--- config.mk ---
export PLATFORM = ihp-sg13g2
export DESIGN_NAME = dmem_sched
export DESIGN_NICKNAME = d
export VERILOG_FILES = /design/src/rtl/rv32i_types.sv /design/src/rtl/dmem_starve_ctr.sv /design/src/rtl/dmem_sched.sv
export SDC_FILE = /design/constraint.sdc
export NUM_CORES = 1
export LEC_CHECK = 0
export ABC_AREA = 1
export BUFFER_PORTS_ARGS = -buffer_cell sg13g2_buf_2
export CAP_MARGIN = 15
export CORE_MARGIN = 22
export CORE_UTILIZATION = 50
export CTS_BUF_LIST = sg13g2_buf_4 sg13g2_buf_8
export CTS_CLUSTER_SIZE = 4
export DETAILED_ROUTE_END_ITERATION = 10
export PLACE_DENSITY = 0.95
export SKIP_CTS_REPAIR_TIMING = 1
export SKIP_LAST_GASP = 1
export SLEW_MARGIN = 30
export SYNTH_ARGS = -nofsm -noshare
export SYNTH_HDL_FRONTEND = slang
export SYNTH_SLANG_ARGS = --single-unit
--- constraint.sdc ---
create_clock -name clk -period 2.55 [get_ports clk]
set_input_delay 0.1275 -clock clk [delete_from_list [all_inputs] [get_ports clk]]
set_output_delay 0.1275 -clock clk [all_outputs]
set_load 0.1 [all_outputs]
--- src/rtl/rv32i_types.sv ---
// Shared types for the rv32i memory stage: scheduler state encoding and
// starvation defaults used by dmem_sched and its helpers.
package rv32i_types;

  localparam int STARVE_LIMIT_DEFAULT = 4;

  typedef enum logic [1:0] {
    IDLE     = 2'd0,
    LD_WAIT  = 2'd1,
    ST_WAIT  = 2'd2,
    LD_DRAIN = 2'd3
  } dmem_state_e;

  // Width needed to hold a count from 0 up to and including limit.
  function automatic int ctr_width(input int limit);
    return (limit < 1) ? 1 : $clog2(limit + 1);
  endfunction

endpackage

--- src/rtl/dmem_starve_ctr.sv ---
// Counts store grants issued while a load is waiting; sat tells the
// scheduler that the waiting load must be issued next.
module dmem_starve_ctr
  import rv32i_types::*;
#(
  parameter int STARVE_LIMIT = STARVE_LIMIT_DEFAULT
) (
  input  logic clk,
  input  logic rst,
  input  logic inc,
  input  logic clr,
  output logic sat
);

  localparam int CW = ctr_width(STARVE_LIMIT);
  localparam logic [CW-1:0] LIMIT = CW'(STARVE_LIMIT);

  logic [CW-1:0] count;

  // Clear wins over increment; increment sticks at the limit.
  always_ff @(posedge clk or negedge rst) begin
    if (!rst) begin
      count <= '0;
    end else if (clr) begin
      count <= '0;
    end else if (inc && (count != LIMIT)) begin
      count <= count + 1'b1;
    end
  end

  assign sat = (count == LIMIT);

endmodule

--- src/rtl/dmem_sched.sv ---
// Data-memory scheduler: arbitrates the load RS against the committed store
// buffer, keeping a single dmem access outstanding at a time.
module dmem_sched
  import rv32i_types::*;
#(
  parameter int LOAD_RS_DEPTH = 3,
  parameter int STARVE_LIMIT  = STARVE_LIMIT_DEFAULT
) (
  input  logic                     clk,
  input  logic                     rst,
  input  logic                     flush,
  input  logic                     ld_req,
  input  logic [LOAD_RS_DEPTH-1:0] ld_idx,
  input  logic [31:0]              ld_addr,
  input  logic [3:0]               ld_rmask,
  input  logic                     st_req,
  input  logic [31:0]              st_addr,
  input  logic [3:0]               st_wmask,
  input  logic [31:0]              st_wdata,
  output logic                     ld_grant,
  output logic                     st_grant,
  output logic [31:0]              dmem_addr,
  output logic [3:0]               dmem_rmask,
  output logic [3:0]               dmem_wmask,
  output logic [31:0]              dmem_wdata,
  input  logic [31:0]              dmem_rdata,
  input  logic                     dmem_resp,
  output logic                     ld_done,
  output logic [LOAD_RS_DEPTH-1:0] ld_done_idx,
  output logic [31:0]              ld_rdata,
  output logic                     st_pop,
  output logic                     busy
);

  dmem_state_e state;
  dmem_state_e state_next;

  logic                     starve_sat;
  logic                     ld_go;
  logic                     st_go;
  logic                     starve_inc;
  logic                     starve_clr;
  logic [31:0]              lat_addr;
  logic [31:0]              lat_wdata;
  logic [3:0]               lat_rmask;
  logic [3:0]               lat_wmask;
  logic [LOAD_RS_DEPTH-1:0] lat_idx;

  // A load wins when no store competes or the store stream has starved it.
  assign ld_go = (state == IDLE) && ld_req && !flush && (!st_req || starve_sat);
  assign st_go = (state == IDLE) && st_req && !ld_go;

  assign starve_inc = st_go && ld_req;
  assign starve_clr = ld_go || ((state == IDLE) && !ld_req);

  dmem_starve_ctr #(
    .STARVE_LIMIT(STARVE_LIMIT)
  ) u_starve_ctr (
    .clk(clk),
    .rst(rst),
    .inc(starve_inc),
    .clr(starve_clr),
    .sat(starve_sat)
  );

  always_ff @(posedge clk or negedge rst) begin
    if (!rst) begin
      state <= IDLE;
    end else begin
      state <= state_next;
    end
  end

  always_comb begin
    state_next = state;
    case (state)
      IDLE: begin
        if (ld_go) begin
          state_next = LD_WAIT;
        end else if (st_go) begin
          state_next = ST_WAIT;
        end
      end
      LD_WAIT: begin
        if (dmem_resp) begin
          state_next = IDLE;
        end else if (flush) begin
          state_next = LD_DRAIN;
        end
      end
      LD_DRAIN: begin
        if (dmem_resp) begin
          state_next = IDLE;
        end
      end
      ST_WAIT: begin
        if (dmem_resp) begin
          state_next = IDLE;
        end
      end
      default: state_next = IDLE;
    endcase
  end

  // Request latches; the unused half of each access is zeroed so the
  // dmem bus never carries stale data from the previous access type.
  always_ff @(posedge clk or negedge rst) begin
    if (!rst) begin
      lat_addr  <= '0;
      lat_wdata <= '0;
      lat_rmask <= '0;
      lat_wmask <= '0;
      lat_idx   <= '0;
    end else if (ld_go) begin
      lat_addr  <= ld_addr;
      lat_rmask <= ld_rmask;
      lat_idx   <= ld_idx;
      lat_wmask <= '0;
      lat_wdata <= '0;
    end else if (st_go) begin
      lat_addr  <= st_addr;
      lat_wmask <= st_wmask;
      lat_wdata <= st_wdata;
      lat_rmask <= '0;
    end
  end

  // Outputs are forced low while reset is held, including the grants that
  // would otherwise follow the request inputs combinationally.
  always_comb begin
    ld_grant    = 1'b0;
    st_grant    = 1'b0;
    dmem_addr   = '0;
    dmem_rmask  = '0;
    dmem_wmask  = '0;
    dmem_wdata  = '0;
    ld_done     = 1'b0;
    ld_done_idx = '0;
    ld_rdata    = '0;
    st_pop      = 1'b0;
    busy        = 1'b0;
    if (rst) begin
      busy = (state != IDLE);
      case (state)
        IDLE: begin
          ld_grant = ld_go;
          st_grant = st_go;
        end
        LD_WAIT: begin
          dmem_addr  = lat_addr;
          dmem_rmask = lat_rmask;
          if (dmem_resp && !flush) begin
            ld_done     = 1'b1;
            ld_done_idx = lat_idx;
            ld_rdata    = dmem_rdata;
          end
        end
        LD_DRAIN: begin
          dmem_addr  = lat_addr;
          dmem_rmask = lat_rmask;
        end
        ST_WAIT: begin
          dmem_addr  = lat_addr;
          dmem_wmask = lat_wmask;
          dmem_wdata = lat_wdata;
          st_pop     = dmem_resp;
        end
        default: ;
      endcase
    end
  end

endmodule

# Word level (Yosys, flattened, before mapping)
# Index checks and enable logic that the tools add are counted.
# W data, S select, Z words.
# totals
word_cells	79
ff_bits	80
output_inout_bits	112
# classes
n_reduce_logical	23
muxes	40
n_eq_ne	8
add_sub_neg	1
# ops
operator	n
$mux W32	11
$mux W4	8
$mux W3	5
$mux W1	10
$mux W2	5
$logic_and A1 B1 Y1	9
$ne A3 B3 Y1 const B	3
$pmux W2 S3	1
$reduce_bool A2 Y1	3
$eq A2 B2 Y1 const B	2
$logic_not A1 Y1	4
$reduce_or A2 Y1	2
$add A3 B1 Y3 const B	1
$eq A3 B3 Y1 const B	1
$reduce_and A3 Y1	1
$reduce_or A3 Y1	1
$eq A2 B1 Y1 const B	1
$logic_not A2 Y1	1
$logic_or A1 B1 Y1	2
$ne A2 B1 Y1 const B	1

# Longest topological paths before layout
# Gate-level depths: netlist (run 1).
# depth
word_depth	10
mapped_depth	10
ltp_nobuf	8

# Modules after synthesis
# From an unflattened synthesis (run 1), not the netlist that was laid out.
# unflattened
hier_cells	530
area_unflattened_um2	7814.6
# by_module_without_submodules
mod	n_inst	cells_per_inst	area_each_um2
dmem_sched	1	512	7522.5
dmem_starve_ctr	1	18	292.1

# Worst setup path after synthesis (run 1)
# Ideal clock, no wire load.
# synth_path
path_type	register -> output
start	reg state[0]
end	out ld_rdata[10]
t_arrival_ns	2.131
required_time_ns	2.423
stages_incl_launch_ff	7
path_slack_ns	0.291
path_cell_list	dfrbpq_1 > inv_8 > nor3_1 > nor2b_1 > inv_1 > buf_2 > nor2b_1
# synth_via
elab_chain_cells	3
# synth_lines
element	line_no	source
start: declaration	dmem_sched.sv:35	dmem_state_e state;
start signal: assignment	dmem_sched.sv:70	state <= state_next;
$eq A2 B1 Y1	dmem_sched.sv:144	case (state)
$mux W32	dmem_sched.sv:144	
$mux W32	dmem_sched.sv:142	if (rst) begin
end: declaration	dmem_sched.sv:30	output logic [31:0] ld_rdata,
# Every way passes these cells.

# Worst setup path after layout (run 1)
# layout_path
start	reg state[0]
end	out ld_rdata[5]
# Same word-level chain as after synthesis.

==> impl_metrics.py, run 1 <==
metrics = {
    "placement": {
        "gp_congestion": 0.611,
        "hpwl_mm": 18.6,
        "place_area_um2": 10100,
        "port_buffers": 256,
        "pre_cts_slack_ns": 0.979,
    },
    "cts": {
        "cts-root-buf": "buf_4",
        "clock_sinks": 80,
        "htree_num_levels": 4,
        "clk_latency_ns": 0.33,
        "clk_path_buf_depth": 2,
        "path_clk_slew_ns": 0.03,
        "cts_tree": "built",
        "cts_made_buffers": 17,
    },
    "layout": {
        "postLayoutCellArea_um2": 11200,
        "drive_above_1_share": 0.335,
        "fin_nets": 1018,
        "diodes": 0,
        "seq_area_um2": 3920,
        "multiInputGateArea_um2": 3160,
        "nFillCells": 648,
        "synthToLayoutAreaGrowth_pct": 43.2,
    },
    "floorplanning": {
        "fp-row-count": 32,
        "die_h_um": 169,
        "dieArea_um2": 28600,
        "core_um2": 15100,
        "initial_core_util": 0.520,
        "taps": 0,
        "ios": 257,
        "die-width_um": 169,
    },
    "route": {
        "remaining_drc_errors": 0,
        "detail_route.vias_per_cell": 5.57,
        "avgRoutedWirePerCell_um": 27.9,
        "drtIter0Drc": 202,
        "via_count": 4855,
        "firstDrtPassIters": 4,
        "ant_nets": 0,
        "drt-total-wl_mm": 24.3,
    },
    "synthesis": {
        "synth_top_area_frac": 0.500,
        "synthTopCellsByArea": "dfrbpq_1 (50%), o21ai_1 (8.8%), nor2b_1 (8.1%), nor2_1 (6.8%), nand2_1 (5.3%)",
        "synth_area_per_cell_um2": 14.8,
        "ys_warn_count": 1,
        "synth_area_leader_cell": "dfrbpq_1",
        "synthCells": 530,
        "synth_cell_type_count": 22,
        "yosysSeqAreaShare": 0.500,
        "syn_nets": 675,
        "syn-cell-area_um2": 7840,
        "synth-seq-cells": 80,
    },
    "timing": {
        "setup_viol": 0,
        "finalCriticalPeriod_ns": 1.82,
        "fin_crit_sh": 0.715,
        "slew_headroom": 0.842,
        "fmax_mhz": 549,
        "hold_violations": 0,
        "final-max-slew-violation-count": 0,
        "drv_fanout": 1,
        "worstMarginPinSlew_ns": 0.397,
        "finalSetupTns_ns": 0,
        "finClkSkew_ns": 0.00463,
        "setup_slack_ns": 0.727,
        "rsz0062_at_grt": "no",
    },
    "global_route": {
        "grt_pass1_vias": 4557,
        "antenna_found_initial": 0,
        "grt_remaining_overflow": 0,
        "grt_usage": 0.0998,
        "grt_start_max_net_pins": 17,
        "grt_pass1_wl_mm": 32.2,
    },
    "worst_setup_path": {
        "r2r-end": "lat_addr[5]",
        "cp_max_fo": 8,
        "timing.setup.critical_path_class": "flip-flop to output pin",
        "critPathCaptureType": "output pin",
        "worstPathCellList": "inv_8 -> nor3_1 -> nor2b_1 -> inv_1 -> buf_1 -> buf_1 -> buf_1 -> nor2b_1 -> buf_2",
        "cp-start-kind": "flip-flop",
        "worst_ep_required_time_ns": 2.42,
        "cpMostUsedCell": "buf_1",
        "arrival_ns": 1.70,
        "reg2reg_slack_ns": 0.98,
        "r2r-start": "u_starve_ctr.count[0]",
        "max_stage_delay_ns": 0.25,
        "reg2regPathDepth": 11,
        "cp_slowest_cell": "dfrbpq_1",
    },
    "worst_hold_path": {
        "hold_class": "input pin to async pin",
    },
    "run": {
        "maxCapViolCount": 0,
    },
    "pwr": {
        "ir_drop_mv": 13.0,
        "p_leak_uw": 0.345,
        "power_density_nw_per_um2": 529,
    },
    "run_status": {
        "violations": "fanout limit",
        "status": "finished, violations left",
    },
}
## placed cells by master (no fill, tap or decap), types with 4 or more instances in the layout
| master | synthesis | final |
|---|---|---|
| nor3_1 | 7 | 7 |
| nand2_1 | 57 | 57 |
| dlygate4sd3_1 | 0 | 43 |
| nor2_1 | 73 | 73 |
| nor2b_1 | 70 | 70 |
| buf_8 | 7 | 16 |
| buf_2 | 13 | 256 |
| inv_1 | 49 | 49 |
| nand2b_1 | 32 | 32 |
| a21oi_2 | 10 | 10 |
| o21ai_1 | 76 | 76 |
| buf_1 | 4 | 59 |
| nand3_1 | 4 | 4 |
| a21oi_1 | 25 | 25 |
| dfrbpq_1 | 80 | 80 |
## cells by family (layout without fill, tap and decap cells)
group	Yosys count	count (layout)	synth area share
AND/OR/NAND/NOR	249	249	0.259
AO/OA/AOI/OAI	111	111	0.135
buffers and inverters	86	427	0.0969
flip-flops	80	80	0.500
multiplexers	3	3	0.00694
XOR/XNOR	1	1	0.00185
## worst max-delay path by stage
stage	from	endpoint	slack [ns]	depth (start not counted)
6_report	state[0]	ld_rdata[5]	0.73	9
5_1_grt	state[0]	ld_rdata[9]	0.59	9
4_1_cts	state[0]	ld_rdata[5]	0.72	9
3_5_place_dp	u_starve_ctr.count[0]	lat_addr[6]	0.98	11
3_3_place_gp	state[0]	lat_addr[6]	1.10	11
2_1_floorplan	state[0]	ld_rdata[10]	0.29	6
## synth_stat cells
library cell	number
nor2_1	73
a21oi_1	25
nor2b_1	70
mux2_1	3
inv_8	1
nand2_2	3
nor2_2	3
buf_1	4
inv_4	1
a21oi_2	10
xor2_1	1
inv_1	49
buf_8	7
buf_4	10
dfrbpq_1	80
nand3_1	4
o21ai_1	76
nand2_1	57
nand2b_1	32
nor3_1	7
inv_2	1
buf_2	13
## state kept, by name, indices dropped and copies added, names as in the netlist
| signal | flops |
|---|---|
| lat_idx | 3 |
| lat_wmask | 4 |
| lat_wdata | 32 |
| lat_rmask | 4 |
| lat_addr | 32 |
| state | 2 |
| u_starve_ctr.count | 3 |
## metrics by stage
step           hold slack, ns  cells  total power, µW  utilization
4_1_cts               -0.0458    828             5870        0.697
5_1_grt               0.00538    871             6180        0.744
2_1_floorplan           0.225    530             4580            -
3_5_place_dp            0.295    811             5070        0.672
3_3_place_gp            0.291    811             4990        0.672
6_report               0.0290    871             5940        0.744
## where the power goes
part | switching, µW | total (µW) | internal [µW]
sequential | 149 | 2610 | 2460
combinational | 1860 | 2550 | 690
clock | 310 | 782 | 472
## area by class of cell
type,instances,share of cell area
timing repair buffer,358,0.307
multi-input combinational,364,0.282
inverter,52,0.0270
clock buffer,17,0.0349
sequential,80,0.349
## per-layer routing
metal,wire (µm),share of wire,global-route usage
Metal2,13400,0.55,0.267
Metal3,9500,0.39,0.146
Metal4,1400,0.058,0.00158
Metal5,0,0,0
## critical path, delay by kind of cell (launching register included)
kind,cells,cell delay (ns)
flops,1,0.25
buf+inv,6,0.79
simple gates,3,0.32
Note: power is estimated with default switching activity, not from simulation.
==> run 2: changes to the inputs <==
Settings changed: ABC_AREA 1 to 0, CORE_UTILIZATION 50 to 49.
Clock period 2.55 ns to 1.9 ns, I/O delays scaled along.
==> impl_metrics.py, run 2 <==
metrics = {
    "global_route": {
        "antenna_found_initial": 0,
        "grt_remaining_overflow": 0,
        "grt_usage": 0.121,
        "grt_pass1_vias": 5091,
        "grt_pass1_wl_mm": 40.0,
        "grt_start_max_net_pins": 17,
    },
    "worst_hold_path": {
        "hold_class": "input pin to flip-flop",
        "hold_depth": 5,
    },
    "worst_setup_path": {
        "cp.depth": 7,
        "cp_num_buf_inv": 5,
        "cp_slowest_cell": "dfrbpq_1",
        "arrival_ns": 1.71,
        "cp_max_fo": 8,
        "max_stage_delay_ns": 0.22,
        "cp-start-kind": "flip-flop",
        "reg2regPathDepth": 8,
        "critPathCaptureType": "output pin",
        "worst_ep_required_time_ns": 1.80,
        "cpMostUsedCell": "buf_1",
        "critical_path.top_delay_family": "buffers and inverters",
        "timing.setup.critical_path_class": "flip-flop to output pin",
        "worstPathCellList": "inv_1 -> nor4_1 -> buf_1 -> buf_1 -> buf_1 -> and2_1 -> buf_16",
    },
    "layout": {
        "mostFrequentLayoutCells": "buf_2 (187), inv_1 (109), dfrbpq_1 (80)",
        "drive_above_1_share": 0.285,
        "final_cell_count_no_fill": 976,
        "diodes": 0,
        "fin_nets": 1123,
        "layout_commonest_cell": "buf_2",
        "reg_top3": "lat_addr (32), lat_wdata (32)",
        "synthToLayoutAreaGrowth_pct": 78.4,
    },
    "timing": {
        "fin_crit_sh": 0.949,
        "setup_viol": 0,
        "worstMarginPinSlew_ns": 0.524,
        "drv_fanout": 1,
        "slew_headroom": 0.791,
        "finClkSkew_ns": 0.00781,
        "fmax_mhz": 555,
        "hold_slack_ns": 0.0363,
        "finalCriticalPeriod_ns": 1.80,
        "hold_violations": 0,
        "final-max-slew-violation-count": 0,
    },
    "synthesis": {
        "ys.flop_type": "dfrbpq_1",
        "synthTopCellsByArea": "dfrbpq_1 (47%), o21ai_1 (8.5%), and2_1 (8.3%), inv_1 (7.2%), nor3_1 (7.1%)",
        "synthCells": 597,
        "synth_area_per_cell_um2": 13.9,
        "synth-seq-cells": 80,
        "synth_top_area_frac": 0.473,
        "ys_warn_count": 1,
        "syn-cell-area_um2": 8290,
        "yosysSeqAreaShare": 0.473,
        "synth_area_leader_cell": "dfrbpq_1",
        "yosysMostFrequentCell": "inv_1",
        "synth_cell_type_count": 25,
        "syn_nets": 742,
        "synth_top_cells_by_count": "inv_1 (109), dfrbpq_1 (80), o21ai_1 (78)",
    },
    "route": {
        "drtIter0Drc": 703,
        "drt-total-wl_mm": 34.1,
        "remaining_drc_errors": 0,
        "firstDrtPassIters": 5,
        "detail_route.vias_per_cell": 6.32,
        "ant_nets": 0,
        "avgRoutedWirePerCell_um": 34.9,
        "via_count": 6165,
    },
    "pwr": {
        "ir_drop_mv": 5.01,
        "power_density_nw_per_um2": 463,
        "p_leak_uw": 0.344,
    },
    "placement": {
        "hpwl_mm": 23.9,
        "port_buffers": 256,
        "place_inst": 882,
        "gp_congestion": 0.601,
    },
    "floorplanning": {
        "core_um2": 16700,
        "die_h_um": 174,
        "dieArea_um2": 30300,
        "taps": 0,
        "fp-row-count": 34,
        "initial_core_util": 0.498,
        "die-width_um": 174,
        "ios": 257,
    },
    "cts": {
        "cts-root-buf": "buf_4",
        "htree_num_levels": 4,
        "cts_tree": "built",
        "cts_made_buffers": 17,
        "clock_sinks": 80,
        "path_clk_slew_ns": 0.03,
        "clk_path_buf_depth": 2,
        "clk_latency_ns": 0.34,
    },
    "run_status": {
        "violations": "fanout limit",
        "status": "finished, violations left",
    },
    "run": {
        "maxCapViolCount": 0,
    },
}
==> run 2: power breakdown <==
| group | internal, µW | switching, µW |
|---|---|---|
| combinational | 901 | 1650 |
| clock | 634 | 444 |
| sequential | 3020 | 190 |
| total | 4560 | 2280 |
==> run 2: final cells by class <==
type                            count  area [µm²]
Fill cell                         412        1870
Inverter                          109         593
Sequential cell                    80        3920
Multi-Input combinational cell    356        3270
Clock buffer                       17         392
Timing Repair Buffer              414        6610
==> run 2: cells by family (layout without fill, tap and decap cells) <==
family                    Yosys count  in the layout  synth area share
muxes                               4              4           0.00876
and+or+nand+nor                   202            202             0.213
AOI/OAI and AO/OA                 149            149             0.171
DFF                                80             80             0.473
xor gates and xnor gates            1              1           0.00175
buffers and inverters             161            540             0.133
==> run 2: per-stage QoR <==
stage / setup slack, ns / utilization / instance area [µm²] / total power [µW] / TNS (ns)
after detailed placement: 0.316 / 0.789 / 13100 / 5560 / 0
after global routing: -0.00447 / 0.888 / 14800 / 7060 / -0.00447
after floorplan: 0.364 / - / 8290 / 4650 / 0
after global placement: 0.491 / 0.789 / 13100 / 5440 / 0
final: 0.0971 / 0.888 / 14800 / 6840 / 0
after CTS: 0.144 / 0.812 / 13500 / 6610 / 0
==> run 2: routing by layer <==
| layer | vias up | global-route usage | share of wire | wire, µm |
|---|---|---|---|---|
| Metal1 | 2741 | - | - | - |
| Metal2 | 2929 | 0.330 | 0.53 | 17900 |
| Metal3 | 481 | 0.169 | 0.36 | 12400 |
| Metal4 | 14 | 0.00418 | 0.11 | 3750 |
| Metal5 | - | 0 | 0.0016 | 53 |
==> run 2: path summary, 6_finish.rpt <==
kind,start,endpoint,slack (ns)
setup / recovery,state[0],ld_rdata[18],0.1
min in group asynchronous,rst,lat_wdata[20],0.09
hold reg to reg,lat_wdata[19],lat_wdata[19],0.29
max in group asynchronous,rst,lat_wdata[3],0.84
setup reg to reg,u_starve_ctr.count[1],lat_addr[16],0.23
hold / removal,ld_addr[23],lat_addr[23],0.04
==> run 2: worst reg2reg max path, stage by stage (launching register included) <==
cell	delay, ns
dfrbpq_1	0.26
nor2b_2	0.08
a21oi_1	0.11
buf_1	0.20
buf_1	0.21
buf_1	0.21
buf_1	0.21
o21ai_1	0.12
a22oi_1	0.13
